This run uses the IHP SG13G2 PDK with a modified .lib file. The gates' delay, capacitance and power values were changed, so the results differ from those of the original IHP SG13G2. The other PDK files (.lef, .gds, wire RC) are unchanged.

### config.mk
export PLATFORM = ihp-sg13g2
export DESIGN_NAME = tlb_inv_engine_flat
export DESIGN_NICKNAME = d
export VERILOG_FILES = /design/src/rtl/tlb_pkg.sv /design/src/rtl/tlb_inv_engine_if.sv /design/src/rtl/tlb_inv_match.sv /design/src/rtl/tlb_inv_engine.sv /design/src/flat_wrapper.sv
export SDC_FILE = /design/constraint.sdc
export NUM_CORES = 1
export LEC_CHECK = 0
export BUFFER_PORTS_ARGS = -buffer_cell sg13g2_buf_2
export CAP_MARGIN = 30
export CORE_UTILIZATION = 40
export DETAILED_ROUTE_END_ITERATION = 12
export GPL_TIMING_DRIVEN = 0
export LIB_FILES = /design/modified/sg13g2_stdcell_typ_1p20V_25C.lib
export PLACE_DENSITY = 0.69
export SETUP_SLACK_MARGIN = 0.4
export SLEW_MARGIN = 10
export SYNTH_ARGS = -nofsm -noshare
export SYNTH_HDL_FRONTEND = slang
export SYNTH_SLANG_ARGS = --single-unit
### constraint.sdc
create_clock -name clk -period 1.6 [get_ports clk]
set_input_delay 0.08 -clock clk [delete_from_list [all_inputs] [get_ports clk]]
set_output_delay 0.08 -clock clk [all_outputs]
set_load 0.005 [all_outputs]
### src/rtl/tlb_pkg.sv
// rtl/tlb_pkg.sv - shared INVTLB op codes, page sizes and engine state encoding
// Purpose: constants and types shared by the TLB invalidation engine and its match predicate.
// Ports: none (package).
package tlb_pkg;

  localparam logic [4:0] INV_ALL0     = 5'd0;
  localparam logic [4:0] INV_ALL1     = 5'd1;
  localparam logic [4:0] INV_G        = 5'd2;
  localparam logic [4:0] INV_NG       = 5'd3;
  localparam logic [4:0] INV_ASID     = 5'd4;
  localparam logic [4:0] INV_ASID_VA  = 5'd5;
  localparam logic [4:0] INV_GASID_VA = 5'd6;

  localparam logic [5:0] PS_4K = 6'd12;
  localparam logic [5:0] PS_4M = 6'd22;

  typedef enum logic [1:0] {
    ST_IDLE = 2'd0,
    ST_SCAN = 2'd1,
    ST_DONE = 2'd2
  } inv_state_e;

endpackage

### src/rtl/tlb_inv_engine_if.sv
// rtl/tlb_inv_engine_if.sv - request/completion and TLB access signals of the invalidation engine
// Purpose: bundles the INVTLB request handshake, completion status, TLB entry read port
//          and invalidate write port.
// Ports (slave = engine side):
//   in : req_valid, req_op, req_asid, req_vppn, rd_e, rd_g, rd_asid, rd_vppn, rd_ps
//   out: req_ready, busy, rd_idx, inv_we, inv_idx, done, done_err
interface tlb_inv_engine_if #(
  parameter int IDX_W = 4
);
  logic             req_valid;
  logic             req_ready;
  logic [4:0]       req_op;
  logic [9:0]       req_asid;
  logic [18:0]      req_vppn;
  logic             busy;
  logic [IDX_W-1:0] rd_idx;
  logic             rd_e;
  logic             rd_g;
  logic [9:0]       rd_asid;
  logic [18:0]      rd_vppn;
  logic [5:0]       rd_ps;
  logic             inv_we;
  logic [IDX_W-1:0] inv_idx;
  logic             done;
  logic             done_err;

  modport slave (
    input  req_valid, req_op, req_asid, req_vppn,
    input  rd_e, rd_g, rd_asid, rd_vppn, rd_ps,
    output req_ready, busy, rd_idx, inv_we, inv_idx, done, done_err
  );

  modport master (
    output req_valid, req_op, req_asid, req_vppn,
    output rd_e, rd_g, rd_asid, rd_vppn, rd_ps,
    input  req_ready, busy, rd_idx, inv_we, inv_idx, done, done_err
  );
endinterface

### src/rtl/tlb_inv_match.sv
// rtl/tlb_inv_match.sv - combinational INVTLB match predicate for one TLB entry
// Purpose: decides whether an entry is selected by an INVTLB op (E bit is gated by the caller).
// Ports:
//   in : op, asid, vppn          latched INVTLB operands
//   in : rd_g, rd_asid, rd_vppn, rd_ps   entry fields
//   out: match                   entry selected by op
module tlb_inv_match
  import tlb_pkg::*;
(
  input  logic [4:0]  op,
  input  logic [9:0]  asid,
  input  logic [18:0] vppn,
  input  logic        rd_g,
  input  logic [9:0]  rd_asid,
  input  logic [18:0] rd_vppn,
  input  logic [5:0]  rd_ps,
  output logic        match
);

  logic vmatch;
  logic amatch;

  always_comb begin
    // A 4M page only compares the VPPN bits above its 4M boundary; any
    // other page size is treated as never matching an address-qualified op.
    vmatch = 1'b0;
    case (rd_ps)
      PS_4K:   vmatch = (rd_vppn == vppn);
      PS_4M:   vmatch = (rd_vppn[18:9] == vppn[18:9]);
      default: vmatch = 1'b0;
    endcase
    amatch = (rd_asid == asid);

    match = 1'b0;
    case (op)
      INV_ALL0, INV_ALL1: match = 1'b1;
      INV_G:              match = rd_g;
      INV_NG:             match = ~rd_g;
      INV_ASID:           match = ~rd_g & amatch;
      INV_ASID_VA:        match = ~rd_g & amatch & vmatch;
      INV_GASID_VA:       match = (rd_g | amatch) & vmatch;
      default:            match = 1'b0;
    endcase
  end

endmodule

### src/rtl/tlb_inv_engine.sv
// rtl/tlb_inv_engine.sv - sequential INVTLB engine walking every TLB entry
// Purpose: accepts an INVTLB request, scans entries 0..TLBNUM-1 one per cycle and
//          clears E of each matching entry, then pulses done (done_err for illegal ops).
// Ports:
//   clk  clock
//   rst  asynchronous active-high reset
//   bus  tlb_inv_engine_if.slave: request handshake, busy/done status,
//        entry read port (rd_*) and invalidate write port (inv_we/inv_idx)
module tlb_inv_engine
  import tlb_pkg::*;
#(
  parameter int TLBNUM = 16,
  parameter int IDX_W  = 4
) (
  input  logic            clk,
  input  logic            rst,
  tlb_inv_engine_if.slave bus
);

  localparam logic [IDX_W-1:0] LAST_IDX = IDX_W'(TLBNUM - 1);

  inv_state_e       state;
  logic [IDX_W-1:0] idx;
  logic [4:0]       op_q;
  logic [9:0]       asid_q;
  logic [18:0]      vppn_q;
  logic             err;
  logic             req_ready_q;
  logic             busy_q;
  logic             done_q;
  logic             done_err_q;
  logic             hit;

  tlb_inv_match u_match (
    .op      (op_q),
    .asid    (asid_q),
    .vppn    (vppn_q),
    .rd_g    (bus.rd_g),
    .rd_asid (bus.rd_asid),
    .rd_vppn (bus.rd_vppn),
    .rd_ps   (bus.rd_ps),
    .match   (hit)
  );

  // The write enable is combinational off the state register so that an
  // asynchronous reset removes it without waiting for a clock edge.
  assign bus.inv_we    = (state == ST_SCAN) & bus.rd_e & hit;
  assign bus.rd_idx    = idx;
  assign bus.inv_idx   = idx;
  assign bus.req_ready = req_ready_q;
  assign bus.busy      = busy_q;
  assign bus.done      = done_q;
  assign bus.done_err  = done_err_q;

  always_ff @(posedge clk or posedge rst) begin
    if (rst) begin
      state       <= ST_IDLE;
      idx         <= '0;
      op_q        <= '0;
      asid_q      <= '0;
      vppn_q      <= '0;
      err         <= 1'b0;
      req_ready_q <= 1'b1;
      busy_q      <= 1'b0;
      done_q      <= 1'b0;
      done_err_q  <= 1'b0;
    end else begin
      case (state)
        ST_IDLE: begin
          if (bus.req_valid) begin
            op_q        <= bus.req_op;
            asid_q      <= bus.req_asid;
            vppn_q      <= bus.req_vppn;
            req_ready_q <= 1'b0;
            busy_q      <= 1'b1;
            idx         <= '0;
            if (bus.req_op <= INV_GASID_VA) begin
              state <= ST_SCAN;
            end else begin
              // Illegal op skips the walk entirely and reports straight away.
              state      <= ST_DONE;
              err        <= 1'b1;
              done_q     <= 1'b1;
              done_err_q <= 1'b1;
            end
          end
        end
        ST_SCAN: begin
          // idx wraps back to 0 after the last entry, leaving rd_idx at 0 in IDLE.
          idx <= idx + 1'b1;
          if (idx == LAST_IDX) begin
            state      <= ST_DONE;
            done_q     <= 1'b1;
            done_err_q <= err;
          end
        end
        ST_DONE: begin
          state       <= ST_IDLE;
          err         <= 1'b0;
          done_q      <= 1'b0;
          done_err_q  <= 1'b0;
          busy_q      <= 1'b0;
          req_ready_q <= 1'b1;
        end
        default: begin
          state       <= ST_IDLE;
          done_q      <= 1'b0;
          done_err_q  <= 1'b0;
          busy_q      <= 1'b0;
          req_ready_q <= 1'b1;
        end
      endcase
    end
  end

endmodule

### src/flat_wrapper.sv
// flat-port wrapper written by rule: the top's interface ports become plain ports
module tlb_inv_engine_flat import tlb_pkg::*;
#(
  parameter int TLBNUM = 16,
  parameter int IDX_W  = 4
)
  (clk, rst, bus_req_valid, bus_req_op, bus_req_asid, bus_req_vppn, bus_rd_e, bus_rd_g, bus_rd_asid, bus_rd_vppn, bus_rd_ps, bus_req_ready, bus_busy, bus_rd_idx, bus_inv_we, bus_inv_idx, bus_done, bus_done_err);
  tlb_inv_engine_if #(.IDX_W(IDX_W)) bus_i ();
  input  logic clk;
  input  logic rst;
  input wire logic [$bits(bus_i.req_valid)-1:0] bus_req_valid;
  input wire logic [$bits(bus_i.req_op)-1:0] bus_req_op;
  input wire logic [$bits(bus_i.req_asid)-1:0] bus_req_asid;
  input wire logic [$bits(bus_i.req_vppn)-1:0] bus_req_vppn;
  input wire logic [$bits(bus_i.rd_e)-1:0] bus_rd_e;
  input wire logic [$bits(bus_i.rd_g)-1:0] bus_rd_g;
  input wire logic [$bits(bus_i.rd_asid)-1:0] bus_rd_asid;
  input wire logic [$bits(bus_i.rd_vppn)-1:0] bus_rd_vppn;
  input wire logic [$bits(bus_i.rd_ps)-1:0] bus_rd_ps;
  output wire logic [$bits(bus_i.req_ready)-1:0] bus_req_ready;
  output wire logic [$bits(bus_i.busy)-1:0] bus_busy;
  output wire logic [$bits(bus_i.rd_idx)-1:0] bus_rd_idx;
  output wire logic [$bits(bus_i.inv_we)-1:0] bus_inv_we;
  output wire logic [$bits(bus_i.inv_idx)-1:0] bus_inv_idx;
  output wire logic [$bits(bus_i.done)-1:0] bus_done;
  output wire logic [$bits(bus_i.done_err)-1:0] bus_done_err;
  assign bus_i.req_valid = bus_req_valid;
  assign bus_i.req_op = bus_req_op;
  assign bus_i.req_asid = bus_req_asid;
  assign bus_i.req_vppn = bus_req_vppn;
  assign bus_i.rd_e = bus_rd_e;
  assign bus_i.rd_g = bus_rd_g;
  assign bus_i.rd_asid = bus_rd_asid;
  assign bus_i.rd_vppn = bus_rd_vppn;
  assign bus_i.rd_ps = bus_rd_ps;
  assign bus_req_ready = bus_i.req_ready;
  assign bus_busy = bus_i.busy;
  assign bus_rd_idx = bus_i.rd_idx;
  assign bus_inv_we = bus_i.inv_we;
  assign bus_inv_idx = bus_i.inv_idx;
  assign bus_done = bus_i.done;
  assign bus_done_err = bus_i.done_err;
  tlb_inv_engine #(.TLBNUM(TLBNUM), .IDX_W(IDX_W)) u_core (.clk(clk), .rst(rst), .bus(bus_i));
endmodule
### ihp-sg13g2_excerpts/config.mk
# Excerpt of ihp-sg13g2/config.mk
# A value set with ?= is a default, which the design's own settings replace.
export DONT_USE_CELLS += \
sg13g2_lgcp_1 \
sg13g2_sighold \
sg13g2_slgcp_1 \
sg13g2_dfrbp_2
export IO_PLACER_V ?= Metal2
export IO_PLACER_H ?= Metal3
export CORE_MARGIN ?= 17.5
export PLACE_DENSITY ?= 0.65
export MIN_ROUTING_LAYER    ?= Metal2
export MAX_ROUTING_LAYER    ?= Metal5
### ihp-sg13g2_excerpts/tech.lef
# Excerpt of ihp-sg13g2/lef/sg13g2_tech.lef
LAYER Metal1
  TYPE ROUTING ;
  DIRECTION HORIZONTAL ;
  PITCH 0.42 ;
  WIDTH 0.16 ;
END Metal1
LAYER Metal2
  TYPE ROUTING ;
  DIRECTION VERTICAL ;
  PITCH 0.48 ;
  WIDTH 0.20 ;
END Metal2
LAYER Metal3
  TYPE ROUTING ;
  DIRECTION HORIZONTAL ;
  PITCH 0.42 ;
  WIDTH 0.20 ;
END Metal3
LAYER Metal4
  TYPE ROUTING ;
  DIRECTION VERTICAL ;
  PITCH 0.48 ;
  WIDTH 0.20 ;
END Metal4
LAYER Metal5
  TYPE ROUTING ;
  DIRECTION HORIZONTAL ;
  PITCH 0.42 ;
  WIDTH 0.20 ;
END Metal5
# Excerpt of ihp-sg13g2/lef/sg13g2_stdcell.lef
SITE CoreSite
  CLASS CORE ;
  SIZE 0.48 BY 3.78 ;
END CoreSite
### ihp-sg13g2_excerpts/setRC.tcl
# Excerpt of ihp-sg13g2/setRC.tcl
# Resistance in kohm and capacitance in pF, per um of wire. Final timing uses extracted values instead.
set_layer_rc -layer Metal2 -resistance 2.53519E-03 -capacitance 1.69121E-04
set_layer_rc -layer Metal3 -resistance 1.54329E-03 -capacitance 1.82832E-04
set_layer_rc -layer Metal4 -resistance 6.31424E-04 -capacitance 1.66454E-04
set_layer_rc -layer Metal5 -resistance 6.84051E-04 -capacitance 8.57431E-05
set_wire_rc -signal -resistance 2.07259E-03 -capacitance 1.73072E-04
set_wire_rc -clock -resistance 2.48603E-03 -capacitance 1.44812E-04
### ihp-sg13g2_excerpts/modified/cells.lib
/* Modified .lib (not the original IHP SG13G2 values) */
/* Excerpt of the modified library that the flow read. Cells: for some kinds of gate, the type with
   the most instances after synthesis of run 1. Some cells of the worst setup path after layout of
   run 1 are included. Delay tables are given for some arcs of that path, cut to the rows and
   columns near its slews and loads. Of an arc's conditions, only those that set its delay on the
   path are kept. Further tables are examples, with their first few index points only. Other cells,
   attributes and tables are omitted. */
/* /design/modified/sg13g2_stdcell_typ_1p20V_25C.lib (modified) */
library (sg13g2_stdcell_typ_1p20V_25C) {
  delay_model : table_lookup;
  capacitive_load_unit (1,pf);
  leakage_power_unit : "1pW";
  time_unit : "1ns";
  voltage_unit : "1V";
  input_threshold_pct_fall : 50;
  input_threshold_pct_rise : 50;
  nom_voltage : 1.2;
  output_threshold_pct_fall : 50;
  output_threshold_pct_rise : 50;
  slew_lower_threshold_pct_fall : 20;
  slew_lower_threshold_pct_rise : 20;
  slew_upper_threshold_pct_fall : 80;
  slew_upper_threshold_pct_rise : 80;
  power_lut_template (POWER_7x7ds1) {
    variable_1 : input_transition_time;
    variable_2 : total_output_net_capacitance;
  }
  lu_table_template (TIMING_DELAY_7x7ds1) {
    variable_1 : input_net_transition;
    variable_2 : total_output_net_capacitance;
  }
  power_lut_template (passive_POWER_7x1ds1) {
    variable_1 : input_transition_time;
  }
  cell (sg13g2_a21oi_1) {
    area : 9.072;
    cell_leakage_power : 68.6862;
    pin (Y) {
      direction : "output";
      function : "!((A1*A2)+B1)";
      max_capacitance : 0.3;
    }
    pin (A1) {
      direction : "input";
      capacitance : 0.00213988;
    }
    pin (A2) {
      direction : "input";
      capacitance : 0.00216514;
    }
    pin (B1) {
      direction : "input";
      capacitance : 0.00204359;
    }
  }
  cell (sg13g2_a22oi_1) {
    area : 10.8486;
    pin (Y) {
      direction : "output";
      function : "!((A1*A2)+(B1*B2))";
      max_capacitance : 0.3;
      timing () {
        related_pin : "A1";
        timing_sense : negative_unate;
        timing_type : combinational;
        when : "(A2 * B1)";
        cell_rise (TIMING_DELAY_7x7ds1) {
          index_1 ("0.0966, 0.174");
          index_2 ("0.001, 0.0234, 0.039");
          values ( \
            "0.100074, 0.267004, 0.377492", \
            "0.120354, 0.300826, 0.412303" \
          );
        }
      }
    }
    pin (A1) {
      direction : "input";
      capacitance : 0.00220356;
    }
    pin (A2) {
      direction : "input";
      capacitance : 0.00219794;
    }
    pin (B1) {
      direction : "input";
      capacitance : 0.00215689;
    }
    pin (B2) {
      direction : "input";
      capacitance : 0.00214093;
    }
  }
  cell (sg13g2_and2_1) {
    area : 9.072;
    cell_leakage_power : 107.336;
    pin (X) {
      direction : "output";
      function : "(A*B)";
      max_capacitance : 0.3;
      timing () {
        related_pin : "A";
        timing_sense : positive_unate;
        timing_type : combinational;
        cell_rise (TIMING_DELAY_7x7ds1) {
          index_1 ("0.0186, 0.0966");
          index_2 ("0.001, 0.0234");
          values ( \
            "0.0835348, 0.170203", \
            "0.124094, 0.211989" \
          );
        }
      }
    }
    pin (A) {
      direction : "input";
      capacitance : 0.00246628;
    }
    pin (B) {
      direction : "input";
      capacitance : 0.00246004;
    }
  }
  cell (sg13g2_buf_1) {
    area : 7.2576;
    cell_leakage_power : 94.8726;
    pin (X) {
      direction : "output";
      function : "A";
      max_capacitance : 0.3;
    }
    pin (A) {
      direction : "input";
      capacitance : 0.00208232;
    }
  }
  cell (sg13g2_buf_2) {
    area : 9.072;
    pin (X) {
      direction : "output";
      function : "A";
      max_capacitance : 0.6;
      timing () {
        related_pin : "A";
        timing_sense : positive_unate;
        timing_type : combinational;
        cell_rise (TIMING_DELAY_7x7ds1) {
          index_1 ("0.0186, 0.0966, 0.174");
          index_2 ("0.001, 0.0468, 0.078");
          values ( \
            "0.0588717, 0.132512, 0.178465", \
            "0.0981838, 0.172959, 0.218862", \
            "0.12362, 0.19995, 0.245924" \
          );
        }
      }
    }
    pin (A) {
      direction : "input";
      capacitance : 0.00240972;
    }
  }
  cell (sg13g2_dfrbpq_1) {
    area : 48.9888;
    cell_leakage_power : 382.887;
    pin (Q) {
      direction : "output";
      function : "IQ";
      max_capacitance : 0.3;
    }
    pin (CLK) {
      direction : "input";
      capacitance : 0.00293586;
      internal_power () {
        rise_power (passive_POWER_7x1ds1) {
          index_1 ("0.0186, 0.0966");
          values ( \
            "0.00651761, 0.00628969" \
          );
        }
      }
    }
    pin (D) {
      direction : "input";
      capacitance : 0.0015048;
    }
    pin (RESET_B) {
      direction : "input";
      capacitance : 0.00539186;
    }
    ff (IQ,IQN) {
      clear : "RESET_B'";
      clocked_on : "CLK";
      next_state : "D";
    }
  }
  cell (sg13g2_dfrbpq_2) {
    area : 50.8032;
    pin (Q) {
      direction : "output";
      function : "IQ";
      max_capacitance : 0.6;
      timing () {
        related_pin : "CLK";
        timing_sense : non_unate;
        timing_type : rising_edge;
        cell_fall (TIMING_DELAY_7x7ds1) {
          index_1 ("0.0186, 0.0966, 0.174");
          index_2 ("0.001, 0.0468");
          values ( \
            "0.181808, 0.249794", \
            "0.222767, 0.290675", \
            "0.25036, 0.318263" \
          );
        }
      }
    }
    pin (CLK) {
      direction : "input";
      capacitance : 0.0029458;
    }
    pin (D) {
      direction : "input";
      capacitance : 0.00150868;
    }
    pin (RESET_B) {
      direction : "input";
      capacitance : 0.00543856;
    }
    ff (IQ,IQN) {
      clear : "RESET_B'";
      clocked_on : "CLK";
      next_state : "D";
    }
  }
  cell (sg13g2_inv_1) {
    area : 5.4432;
    cell_leakage_power : 56.7029;
    pin (Y) {
      direction : "output";
      function : "!(A)";
      max_capacitance : 0.3;
      timing () {
        related_pin : "A";
        timing_sense : negative_unate;
        timing_type : combinational;
        cell_rise (TIMING_DELAY_7x7ds1) {
          index_1 ("0.0186, 0.0966");
          index_2 ("0.001, 0.0234, 0.039");
          values ( \
            "0.031464, 0.129892, 0.19605", \
            "0.0609451, 0.19489, 0.263683" \
          );
        }
      }
    }
    pin (A) {
      direction : "input";
      capacitance : 0.0028101;
    }
  }
  cell (sg13g2_mux2_1) {
    area : 18.144;
    cell_leakage_power : 177.364;
    pin (X) {
      direction : "output";
      function : "(!S*A0)+(S*A1)";
      max_capacitance : 0.3;
      timing () {
        related_pin : "A0";
        timing_sense : positive_unate;
        timing_type : combinational;
        cell_rise (TIMING_DELAY_7x7ds1) {
          index_1 ("0.0186, 0.0966");
          index_2 ("0.001, 0.0234");
          values ( \
            "0.0948702, 0.179673", \
            "0.137516, 0.222718" \
          );
        }
      }
      internal_power () {
        related_pin : "S";
        rise_power (POWER_7x7ds1) {
          index_1 ("0.0186, 0.0966");
          index_2 ("0.001, 0.0234");
          values ( \
            "0.00671681, 0.00699845", \
            "0.00664922, 0.00691658" \
          );
        }
      }
    }
    pin (A0) {
      direction : "input";
      capacitance : 0.00272494;
    }
    pin (A1) {
      direction : "input";
      capacitance : 0.00282692;
    }
    pin (S) {
      direction : "input";
      capacitance : 0.0049493;
    }
  }
  cell (sg13g2_nand3_1) {
    area : 9.072;
    cell_leakage_power : 37.4895;
    pin (Y) {
      direction : "output";
      function : "!(A*B*C)";
      max_capacitance : 0.3;
      timing () {
        related_pin : "A";
        timing_sense : negative_unate;
        timing_type : combinational;
        cell_fall (TIMING_DELAY_7x7ds1) {
          index_1 ("0.174, 0.3294");
          index_2 ("0.001, 0.0234, 0.039");
          values ( \
            "0.156709, 0.461762, 0.636426", \
            "0.197907, 0.569509, 0.761507" \
          );
        }
      }
    }
    pin (A) {
      direction : "input";
      capacitance : 0.002563;
    }
    pin (B) {
      direction : "input";
      capacitance : 0.00267845;
    }
    pin (C) {
      direction : "input";
      capacitance : 0.00265146;
    }
  }
  cell (sg13g2_nor4_1) {
    area : 10.8864;
    cell_leakage_power : 64.8452;
    pin (Y) {
      direction : "output";
      function : "!(A+B+C+D)";
      max_capacitance : 0.3;
    }
    pin (A) {
      direction : "input";
      capacitance : 0.0025686;
    }
    pin (B) {
      direction : "input";
      capacitance : 0.00258258;
    }
    pin (C) {
      direction : "input";
      capacitance : 0.0025562;
    }
    pin (D) {
      direction : "input";
      capacitance : 0.00243603;
    }
  }
  cell (sg13g2_nor4_2) {
    area : 21.7728;
    pin (Y) {
      direction : "output";
      function : "!(A+B+C+D)";
      max_capacitance : 0.6;
      timing () {
        related_pin : "A";
        timing_sense : negative_unate;
        timing_type : combinational;
        cell_rise (TIMING_DELAY_7x7ds1) {
          index_1 ("0.0186, 0.0966");
          index_2 ("0.001, 0.0468");
          values ( \
            "0.152349, 0.528976", \
            "0.187224, 0.564604" \
          );
        }
      }
    }
    pin (A) {
      direction : "input";
      capacitance : 0.00495264;
    }
    pin (B) {
      direction : "input";
      capacitance : 0.00491676;
    }
    pin (C) {
      direction : "input";
      capacitance : 0.00487797;
    }
    pin (D) {
      direction : "input";
      capacitance : 0.00475921;
    }
  }
  cell (sg13g2_o21ai_1) {
    area : 9.072;
    cell_leakage_power : 69.652;
    pin (Y) {
      direction : "output";
      function : "!((A1+A2)*B1)";
      max_capacitance : 0.3;
      timing () {
        related_pin : "A1";
        timing_sense : negative_unate;
        timing_type : combinational;
        cell_rise (TIMING_DELAY_7x7ds1) {
          index_1 ("0.0186, 0.0966, 0.174");
          index_2 ("0.001, 0.0234");
          values ( \
            "0.104941, 0.351094", \
            "0.149697, 0.40197", \
            "0.178798, 0.445511" \
          );
        }
      }
    }
    pin (A1) {
      direction : "input";
      capacitance : 0.00320297;
    }
    pin (A2) {
      direction : "input";
      capacitance : 0.00317357;
    }
    pin (B1) {
      direction : "input";
      capacitance : 0.00304915;
    }
  }
  cell (sg13g2_or2_1) {
    area : 9.072;
    cell_leakage_power : 60.8944;
    pin (X) {
      direction : "output";
      function : "(A+B)";
      max_capacitance : 0.3;
      timing () {
        related_pin : "A";
        timing_sense : positive_unate;
        timing_type : combinational;
        cell_rise (TIMING_DELAY_7x7ds1) {
          index_1 ("0.0186, 0.0966");
          index_2 ("0.001, 0.0234");
          values ( \
            "0.0884957, 0.192075", \
            "0.146843, 0.251244" \
          );
        }
      }
    }
    pin (A) {
      direction : "input";
      capacitance : 0.00244406;
    }
    pin (B) {
      direction : "input";
      capacitance : 0.00227415;
    }
  }
  cell (sg13g2_xor2_1) {
    area : 14.5152;
    cell_leakage_power : 114.587;
    pin (X) {
      direction : "output";
      function : "(A^B)";
      max_capacitance : 0.3;
      timing () {
        related_pin : "A";
        timing_sense : positive_unate;
        timing_type : combinational;
        when : "!B";
        cell_fall (TIMING_DELAY_7x7ds1) {
          index_1 ("0.0186, 0.0966, 0.174");
          index_2 ("0.001, 0.0234, 0.039");
          values ( \
            "0.142881, 0.24318, 0.300905", \
            "0.190029, 0.29198, 0.349992", \
            "0.221717, 0.326494, 0.384905" \
          );
        }
      }
      internal_power () {
        related_pin : "B";
        rise_power (POWER_7x7ds1) {
          index_1 ("0.0186, 0.0966, 0.174");
          index_2 ("0.001, 0.0234");
          values ( \
            "0.00601146, 0.00565724", \
            "0.00542192, 0.00537496", \
            "0.00529025, 0.00530816" \
          );
        }
      }
    }
    pin (A) {
      direction : "input";
      capacitance : 0.00505584;
    }
    pin (B) {
      direction : "input";
      capacitance : 0.00451934;
    }
  }
}
(results with the modified .lib)
Cells and area after synthesis of run 1, for the excerpt's cell types:

Instances and area
* dfrbpq_1: number 45, area 2204.5 um^2
* mux2_1: number 34, area 616.9 um^2
* xor2_1: number 20, area 290.3 um^2
* inv_1: number 12, area 65.3 um^2
* nor4_1: number 7, area 76.2 um^2
* buf_1: number 7, area 50.8 um^2
* a21oi_1: number 6, area 54.4 um^2
* nand3_1: number 6, area 54.4 um^2
* o21ai_1: number 5, area 45.4 um^2
* a22oi_1: number 4, area 43.4 um^2
* buf_2: number 2, area 18.1 um^2
* and2_1: number 1, area 9.1 um^2
* or2_1: number 1, area 9.1 um^2
* other types (11): number 43, area 468.1 um^2
* total: number 193, area 4006.0 um^2

Cell delays on the worst setup path of the routed design of run 1:

Loads are pin plus wire capacitance. Wire resistance can move a delay away from a plain table lookup.

* path type: reg-to-output
* clock arrival at the launching flip-flop: 0.2378 ns

Arc by arc
* dfrbpq_2: timing arc CLK->Q, edge in and out rise->fall, wire delay to the input 0.0000 ns, slew at the input 0.0514 ns, fanout 2, output load 0.0117 pF, arc delay 0.2148 ns
* xor2_1: timing arc A->X, edge in and out fall->fall, wire delay to the input 0.0002 ns, slew at the input 0.0341 ns, fanout 1, output load 0.0066 pF, arc delay 0.1772 ns
* nor4_2: timing arc A->Y, edge in and out fall->rise, wire delay to the input 0.0001 ns, slew at the input 0.0947 ns, fanout 2, output load 0.0121 pF, arc delay 0.2779 ns
* nand3_1: timing arc A->Y, edge in and out rise->fall, wire delay to the input 0.0002 ns, slew at the input 0.2224 ns, fanout 1, output load 0.0037 pF, arc delay 0.2088 ns
* a22oi_1: timing arc A1->Y, edge in and out fall->rise, wire delay to the input 0.0000 ns, slew at the input 0.1623 ns, fanout 1, output load 0.0034 pF, arc delay 0.1362 ns
* a21o_1: timing arc A2->X, edge in and out rise->rise, wire delay to the input 0.0000 ns, slew at the input 0.1040 ns, fanout 1, output load 0.0035 pF, arc delay 0.1563 ns
* buf_2: timing arc A->X, edge in and out rise->rise, wire delay to the input 0.0000 ns, slew at the input 0.0418 ns, fanout 1, output load 0.0122 pF, arc delay 0.0886 ns

* arrival: 1.4983 ns
* required time: 1.5200 ns
* path slack: 0.0217 ns

(results with the modified .lib)
==> flow_metrics.tcl, run 1 <==
set metrics [dict create \
    grt_max_degree 9 \
    area_delta_synth_final_pct 48.96 \
    slew_violations 0 \
    diodes 0 \
    crit_chain "xor2_1 > nor4_2 > nand3_1 > a22oi_1 > a21o_1 > buf_2" \
    clock_path_buffers 2 \
    die_x_um 135.1 \
    maxCapViolCount 0 \
    dp.cells 291 \
    ys_ff_latch 45 \
    clkTransAtPathRegs_ns 0.05 \
    final.setup.tns_ns 0 \
    grtUsagemetal2_pct 17.54 \
    numCtsBuffers 9 \
    power-per-cell-area_mw_per_mm2 569.0 \
    cts_root_buffer "buf_4" \
    final_cells 345 \
    via_count 1853 \
    finish.utilization_pct 61.11 \
    critPathKind "flip-flop to output port" \
    worstSetupEndpointType "output port" \
    clk_latency_ns 0.24 \
    drt_iter0_markers 107 \
    slowest_stage "nor4_2" \
    tightestPinTransition_ns 0.2785 \
    place.port_buffers 86 \
    required_ns 1.52 \
    fanout_violations 0 \
    core_area_mm2 0.009765 \
    yosys_warnings 1 \
    first_pass_iters 4 \
    rsz0062_at_grt "yes" \
    metal3_usage_pct 10.63 \
    htreeDepth 3 \
    max_slew_margin_pct 88.89 \
    drc 0 \
    path_max_fanout 2 \
    die_area_mm2 0.01825 \
    ys_seq_area_share_pct 55.03 \
    fin_area_mm2 0.005968 \
    drt-total-wl_um 9237 \
    reg2reg_slack_ns 0.14 \
    clock.fmax_ghz 0.6336 \
    place_area_mm2 0.004890 \
    setup_viol 0 \
    period_minus_slack_ns 1.578 \
    final_common_cell "buf_2" \
    synthesis.nets 267 \
    hold_viol 0 \
    crit_buf_inv 1 \
    routedWlPerCell_um 26.77 \
    clkSinkCount 45 \
    crit_family "simple AND/OR/NAND/NOR gates" \
    cts_tree "built" \
    vias_per_cell 5.371 \
    crit_path_start_kind "flip-flop" \
    status "completed" \
    vdd_drop_max_mv 10.39 \
    grt_usage_pct 6.843 \
    io_pins 87 \
    p_leak_nw 259.6 \
    hp-class "input pin to flip-flop" \
    start_util_pct 41.03 \
    crit_arrival_ns 1.50 \
    period_share_pct 98.64 \
    max_stage_delay_ns 0.28 \
    grt_overflow 0 \
    row_count 26 \
    gr-usage-metal4_pct 0 \
    syn_avg_cell_area_um2 20.76 \
    top_usage_layer "Metal2" \
    final_nets 414 \
    netlist_area_mm2 0.004006 \
    final_cell_mix "buf_2, dfrbpq_1, buf_1" \
    grt_pass1_vias 1973 \
    synthDistinctLibCells 24 \
    fillers 492 \
    tap_cells 0 \
    place_hpwl_um 6523 \
    drtAntennaViolNets 0 \
    antenna_found_initial 0 \
    syn_inst 193 \
    drive_gt1_share_pct 43.48 \
    finClkSkew_ns 0.009884 \
    grt_first_pass_wirelength_um 13140 \
    die_h_um 135.1 \
    gp_congestion 0.5378 \
]
[cell type report]
class	instances	area, um^2	share of cell area, %
sequential	45	2217	37.15
buffer	10	217.7	3.649
inverter	12	81.65	1.368
clock inverter	3	16.33	0.2736
multi-input combinational	126	1755	29.40
clock buffer	13	159.7	2.676
timing repair buffer	136	1520	25.48
[registers in the layout (all words and copies together), names as in the netlist]
name	flops
u_core.state	2
u_core.op_q	5
u_core.asid_q	10
u_core.bus.done	1
u_core.bus.req_ready	1
u_core.bus.inv_idx	4
u_core.bus.done_err	1
u_core.bus.busy	1
u_core.err	1
u_core.vppn_q	19
[worst register-to-register path: stages, from the launching register on]
cell	delay (ns)
dfrbpq_2	0.22
buf_8	0.09
inv_8	0.04
nand2_2	0.09
buf_1	0.09
buf_1	0.07
buf_2	0.07
buf_2	0.07
buf_2	0.07
buf_2	0.07
buf_2	0.08
buf_2	0.08
buf_2	0.08
buf_2	0.08
buf_8	0.07
a21oi_2	0.07
[cell usage after synthesis (all sizes together)]
master  number  area [um^2]
nand2        5        39.92
a21oi        6        54.43
xor2        20        290.3
a21o         5        63.50
or2          1        9.072
dfrbpq      45         2204
nand3        6        54.43
buf         10        83.46
mux2        35        636.9
o21ai        5        45.36
nor2b        3        27.22
inv         12        65.32
nor2         7        50.80
xnor2       10        145.2
nor3         5        45.36
nand2b       2        18.14
nor4         7        76.20
and2         1        9.072
nand4        4        43.55
a22oi        4        43.39
[per-layer routing]
metal | wire length [um] | share of wire [%]
Metal2 | 4868 | 53
Metal3 | 4021 | 44
Metal4 | 348 | 3.8
Metal5 | 0 | 0
[through the flow]
| stage | power, mW | hold slack (ns) | worst slack [ns] |
|---|---|---|---|
| finish | 3.396 | 0.05244 | 0.02173 |
| global route | 3.635 | 0.01909 | -0.1322 |
| CTS | 3.142 | 0.03656 | -0.04226 |
| detailed placement | 2.443 | 0.2967 | -0.06080 |
| global placement | 2.394 | 0.2951 | 0.1066 |
| floorplan | 2.119 | 0.2297 | 0.2484 |
[repair_timing]
item	4_1_cts	5_1_grt
gates cloned	0	0
setup endpoints to repair	36	39
setup buffers	26	12
pin swaps	13	15
hold buffers	0	0
gates resized for setup	40	29
[cells by family after synthesis]
group           after synthesis  synth area share, %
simple gates                 41                9.330
mux                          35                15.90
compound gates               20                5.159
buf+inv                      22                3.714
xor+xnor                     30                10.87
flops                        45                55.03
[report_power, final]
group          switching, mW  internal, mW  total (mW)
Sequential             0.206          1.33        1.54
Clock                  0.271         0.192       0.463
Combinational          0.545         0.848        1.39
[path summary, 6_finish.rpt]
kind / from / end / cells after the start
max: u_core.asid_q[1] / bus_inv_we / 6
min: bus_req_vppn[6] / u_core.vppn_q[6] / 2
max reg2reg: u_core.state[0] / u_core.bus.req_ready / 15
min reg2reg: u_core.bus.done_err / u_core.bus.done_err / 1
max in group asynchronous: rst / u_core.bus.done / 4
min in group asynchronous: rst / u_core.vppn_q[9] / 3
No activity file was read; power rests on OpenSTA's default activity.
==> run 2, diff against run 1 <==
--- a/config.mk
+++ b/config.mk
@@ -5,13 +5,13 @@
 export SDC_FILE = /design/constraint.sdc
 export NUM_CORES = 1
 export LEC_CHECK = 0
-export BUFFER_PORTS_ARGS = -buffer_cell sg13g2_buf_2
 export CAP_MARGIN = 30
 export CORE_UTILIZATION = 40
+export CTS_BUF_LIST = sg13g2_buf_16
 export DETAILED_ROUTE_END_ITERATION = 12
+export DONT_BUFFER_PORTS = 1
 export GPL_TIMING_DRIVEN = 0
 export LIB_FILES = /design/modified/sg13g2_stdcell_typ_1p20V_25C.lib
-export PLACE_DENSITY = 0.69
 export SETUP_SLACK_MARGIN = 0.4
 export SLEW_MARGIN = 10
 export SYNTH_ARGS = -nofsm -noshare
(results with the modified .lib)
==> run 2 against run 1 <==
Effect of this change:
- core utilization shrank 9.6 points
- non-clock buffer count shrank 98
- clock skew shrank 0.0078 ns
- combinational power shrank 28%
- via count shrank 19%
- routed wire length shrank 11%
- design area shrank 16%
- global-route usage shrank 0.49 points
- total power grew 5.4%
- critical path type unchanged
==> flow_metrics.tcl, run 2 (synthesized netlist as in run 1, its figures left out) <==
set metrics [dict create \
    status "completed" \
    crit_start "u_core.op_q[2]" \
    largest_reg_flops 19 \
    maxCapViolCount 0 \
    place_hpwl_um 6208 \
    finClkSkew_ns 0.002040 \
    fin_area_mm2 0.005031 \
    die_x_um 135.1 \
    wl_metal4_um 108 \
    final_nets 316 \
    final_common_cell "dfrbpq_1" \
    grt_usage_pct 6.358 \
    clkTransAtPathRegs_ns 0.02 \
    finalPower_mw 3.581 \
    die_area_mm2 0.01825 \
    tightestPinTransition_ns 0.3193 \
    setup_viol 0 \
    hold_depth 2 \
    p_leak_nw 302.6 \
    timing.rr.end "u_core.bus.done" \
    fillers 533 \
    power-per-cell-area_mw_per_mm2 711.6 \
    place_area_mm2 0.004110 \
    grt_overflow 0 \
    grt_max_degree 9 \
    vdd_drop_max_mv 6.052 \
    hp-class "input pin to flip-flop" \
    period_share_pct 92.95 \
    path_max_fanout 2 \
    crit_path_start_kind "flip-flop" \
    r2r-start "u_core.bus.inv_idx[0]" \
    reg2reg_depth 7 \
    area_delta_synth_final_pct 25.59 \
    fanout_violations 0 \
    htreeDepth 3 \
    drc 0 \
    regMostFlops "u_core.vppn_q" \
    via_count 1494 \
    reg_top3 "u_core.vppn_q (19), u_core.asid_q (10), u_core.op_q (5)" \
    clk_latency_ns 0.17 \
    die_h_um 135.1 \
    tap_cells 0 \
    start_util_pct 41.03 \
    gp_congestion 0.5213 \
    worstSetupEndpointType "output port" \
    diodes 0 \
    cts_root_buffer "buf_16" \
    required_ns 1.52 \
    hold_viol 0 \
    row_count 26 \
    highest_layer "Metal4" \
    crit_arrival_ns 1.41 \
    rsz0062_at_grt "yes" \
    drt_iter0_markers 67 \
    slew_violations 0 \
    grt_pass1_vias 1706 \
    critPathKind "flip-flop to output port" \
    numCtsBuffers 9 \
    clkSinkCount 45 \
    antenna_found_initial 0 \
    routedWlPerCell_um 33.28 \
    drive_gt1_share_pct 18.62 \
    dp.cells 205 \
    setup_slack_ns 0.1129 \
    pre_cts_slack_ns -0.09972 \
    core_area_mm2 0.009765 \
    crit_end "bus_inv_we" \
    first_pass_iters 6 \
    drtAntennaViolNets 0 \
    io_pins 87 \
    reg2reg_slack_ns 0.16 \
    final.setup.tns_ns 0 \
    hold_slack_ns 0.06399 \
    wl_metal3_um 3985 \
    finish.utilization_pct 51.52 \
    grt_first_pass_wirelength_um 12090 \
    max_slew_margin_pct 87.27 \
    vias_per_cell 6.049 \
    period_minus_slack_ns 1.487 \
    clock.fmax_ghz 0.6724 \
    final_cells 247 \
    cts_tree "built" \
    metal2Wirelength_um 4126 \
    final_cell_mix "dfrbpq_1, mux2_1, buf_1" \
    drt-total-wl_um 8220 \
    clock_path_buffers 2 \
    place.port_buffers 0 \
]
run 2: cell count changes in the layout (fill, tap and decap cells not counted), moves of 2 or more:
cell      before  now
inv_1         12   16
buf_8          4    7
dfrbpq_2       7    5
nor2_2         3    1
dfrbpq_1      38   40
nor2_1         4    6
buf_1         37   32
buf_4         12    1
buf_2         95    6
run 2: routing by layer:
metal	vias to the layer above	track usage, %
Metal1	805	-
Metal2	677	15.05
Metal3	12	10.83
Metal4	0	0
Metal5	-	0
run 2: what timing repair did:
action	CTS	global route
setup endpoints to repair	38	35
setup buffers	19	7
pin swaps	10	6
resized for setup	23	20
hold buffers	0	0
run 2: final cells by class:
class                   instances  area (um^2)  area share, %
clock buffers                   9        408.2          8.114
clock inverters                 7        38.10         0.7573
plain buffers                  10        145.2          2.885
repair buffers                 38        411.9          8.186
flip-flops and latches         45         2214          44.00
inverters                      12        85.28          1.695
multi-input cells             126         1729          34.37
run 2: critical path: stages, from the launching register on:
cell and delay, ns:
dfrbpq_2 0.21, inv_4 0.05, nor4_2 0.16, nand4_1 0.35
nor4_1 0.24, a21o_1 0.23
run 2: worst min-delay path by stage:
| stage | from | to | slack [ns] |
|---|---|---|---|
| detailed placement | bus_req_vppn[4] | u_core.vppn_q[4] | 0.23 |
| CTS | bus_req_op[4] | u_core.op_q[4] | 0.05 |
| global route | bus_req_op[4] | u_core.op_q[4] | 0.05 |
| floorplan | bus_req_op[2] | u_core.op_q[2] | 0.23 |
| finish | bus_req_op[2] | u_core.op_q[2] | 0.06 |
| global placement | bus_req_vppn[1] | u_core.vppn_q[1] | 0.23 |
run 2: where the power goes:
| group | internal [mW] | switching, mW | total, mW |
|---|---|---|---|
| Clock | 0.662 | 0.355 | 1.02 |
| Sequential | 1.34 | 0.225 | 1.56 |
| Combinational | 0.582 | 0.420 | 1.00 |
==> run 3, diff against run 2 <==
--- a/config.mk
+++ b/config.mk
@@ -12,6 +12,7 @@
 export DONT_BUFFER_PORTS = 1
 export GPL_TIMING_DRIVEN = 0
 export LIB_FILES = /design/modified/sg13g2_stdcell_typ_1p20V_25C.lib
+export PLACE_DENSITY = 0.59
 export SETUP_SLACK_MARGIN = 0.4
 export SLEW_MARGIN = 10
 export SYNTH_ARGS = -nofsm -noshare
(results with the modified .lib)
==> run 3 against run 2 <==
Effect of this change:
- flip-flop and latch count is the same
- design area shrank 0.40%
- first-iteration DRC count shrank 10%
- register-to-register slack gained 0.06 ns
- critical path depth is the same
- maximum frequency grew 2.3%
- via count shrank 7.2%
- count of clock-buffer cells in the layout is the same
- non-clock buffer count shrank 8
- critical endpoint unchanged
- largest power group unchanged
- highest routed layer unchanged
==> flow_metrics.tcl, run 3 (synthesized netlist as in run 1, its figures left out) <==
set metrics [dict create \
    grt_pass1_vias 1621 \
    regMostFlops "u_core.vppn_q" \
    pre_cts_slack_ns -0.09638 \
    drt-total-wl_um 7902 \
    dp.cells 205 \
    slew_violations 0 \
    wl_metal4_um 75 \
    drtAntennaViolNets 0 \
    rsz0062_at_grt "yes" \
    cts_root_buffer "buf_16" \
    setup_viol 0 \
    io_pins 87 \
    largest_reg_flops 19 \
    row_count 26 \
    vias_per_cell 5.799 \
    max_slew_margin_pct 89.11 \
    tightestPinTransition_ns 0.2731 \
    hold_depth 1 \
    fanout_violations 0 \
    place.port_buffers 0 \
    clkTransAtPathRegs_ns 0.02 \
    clkSinkCount 45 \
    r2r-start "u_core.bus.inv_idx[1]" \
    critPathKind "flip-flop to output port" \
    drt_iter0_markers 60 \
    status "completed" \
    reg_top3 "u_core.vppn_q (19), u_core.asid_q (10), u_core.op_q (5)" \
    grt_max_degree 9 \
    setup_slack_ns 0.1466 \
    area_delta_synth_final_pct 25.09 \
    gp_congestion 0.5095 \
    hold_viol 0 \
    die_area_mm2 0.01825 \
    via_count 1386 \
    start_util_pct 41.03 \
    power-per-cell-area_mw_per_mm2 715.4 \
    fin_area_mm2 0.005011 \
    clock_path_buffers 2 \
    tap_cells 0 \
    crit_arrival_ns 1.37 \
    min_to "u_core.vppn_q[4]" \
    period_share_pct 90.84 \
    routedWlPerCell_um 33.06 \
    drive_gt1_share_pct 19.25 \
    period_minus_slack_ns 1.453 \
    timing.rr.end "u_core.bus.done_err" \
    reg2reg_depth 8 \
    final_nets 308 \
    worstSetupEndpointType "output port" \
    die_h_um 135.1 \
    die_x_um 135.1 \
    drc 0 \
    place_hpwl_um 6125 \
    hold_slack_ns 0.06436 \
    slowest_stage "nand4_1" \
    clk_latency_ns 0.17 \
    final_common_cell "dfrbpq_1" \
    diodes 0 \
    clock.fmax_ghz 0.6880 \
    core_area_mm2 0.009765 \
    place_area_mm2 0.004110 \
    cts_tree "built" \
    final_cells 239 \
    maxCapViolCount 0 \
    grt_usage_pct 6.364 \
    antenna_found_initial 0 \
    required_ns 1.52 \
    grt_overflow 0 \
    vdd_drop_max_mv 4.594 \
    max_stage_delay_ns 0.30 \
    reg2reg_slack_ns 0.22 \
    path_max_fanout 2 \
    hp-class "input pin to flip-flop" \
    first_pass_iters 4 \
    wl_metal3_um 3709 \
    finish.utilization_pct 51.32 \
    crit_chain "inv_2 > nor4_2 > nand4_1 > nor4_1 > a21o_1" \
    p_leak_nw 303.9 \
    hold_start "bus_req_vppn[4]" \
    htreeDepth 3 \
    metal2Wirelength_um 4118 \
    numCtsBuffers 9 \
    fillers 532 \
    finClkSkew_ns 0.001989 \
    final_cell_mix "dfrbpq_1, mux2_1, buf_1" \
    grt_first_pass_wirelength_um 11910 \
    crit_path_start_kind "flip-flop" \
]
run 3: report_power, final:
part	internal [mW]	total [mW]	switching [mW]
Sequential	1.34	1.56	0.219
Combinational	0.598	1.00	0.404
Clock	0.662	1.02	0.362
Total	2.60	3.58	0.985
run 3: worst max-delay path by stage:
stage                     depth (start not counted)               end             startpoint
after floorplan                                   5   u_core.bus.done  u_core.bus.inv_idx[0]
after global placement                            5   u_core.bus.done  u_core.bus.inv_idx[0]
after detailed placement                          7  u_core.asid_q[7]        u_core.state[0]
after CTS                                         5        bus_inv_we       u_core.asid_q[1]
after global routing                              5        bus_inv_we       u_core.asid_q[2]
final                                             5        bus_inv_we         u_core.op_q[2]
run 3: timing repair:
action                                 CTS  global route
setup endpoints to repair               38            28
endpoints found under the hold margin    0             0
gates resized for setup                 25            20
pin swaps                               14             8
hold buffers                             0             0
setup buffers                           12             6
run 3: final cells by class:
| type | instances | area (um^2) | area share [%] |
|---|---|---|---|
| sequential | 45 | 2217 | 44.24 |
| multi-input combinational | 126 | 1718 | 34.29 |
| clock buffer | 9 | 408.2 | 8.146 |
| timing repair buffer | 30 | 357.4 | 7.133 |
| buffer | 10 | 190.5 | 3.802 |
| inverter | 12 | 81.65 | 1.629 |
| clock inverter | 7 | 38.10 | 0.7603 |
run 3: metal layers:
layer	track usage, %	vias up	share of wire, %
Metal3	10.83	17	47
Metal5	0	-	0
Metal1	-	786	-
Metal2	15.05	583	52
Metal4	0.02595	0	0.95
run 3: through the flow:
step           setup TNS [ns]  power (mW)
6_report                    0       3.585
5_1_grt              -0.03005       3.831
4_1_cts                     0       3.473
3_5_place_dp           -1.225       2.331
3_3_place_gp                0       2.297
2_1_floorplan               0       2.119
run 3: worst max-delay path: cells and delay by family, from the launching register on:
family / cells / cell delay, ns
AO/OA/AOI/OAI: 1 / 0.23
buffers and inverters: 1 / 0.06
flip-flops: 1 / 0.21
AND/OR/NAND/NOR: 3 / 0.72
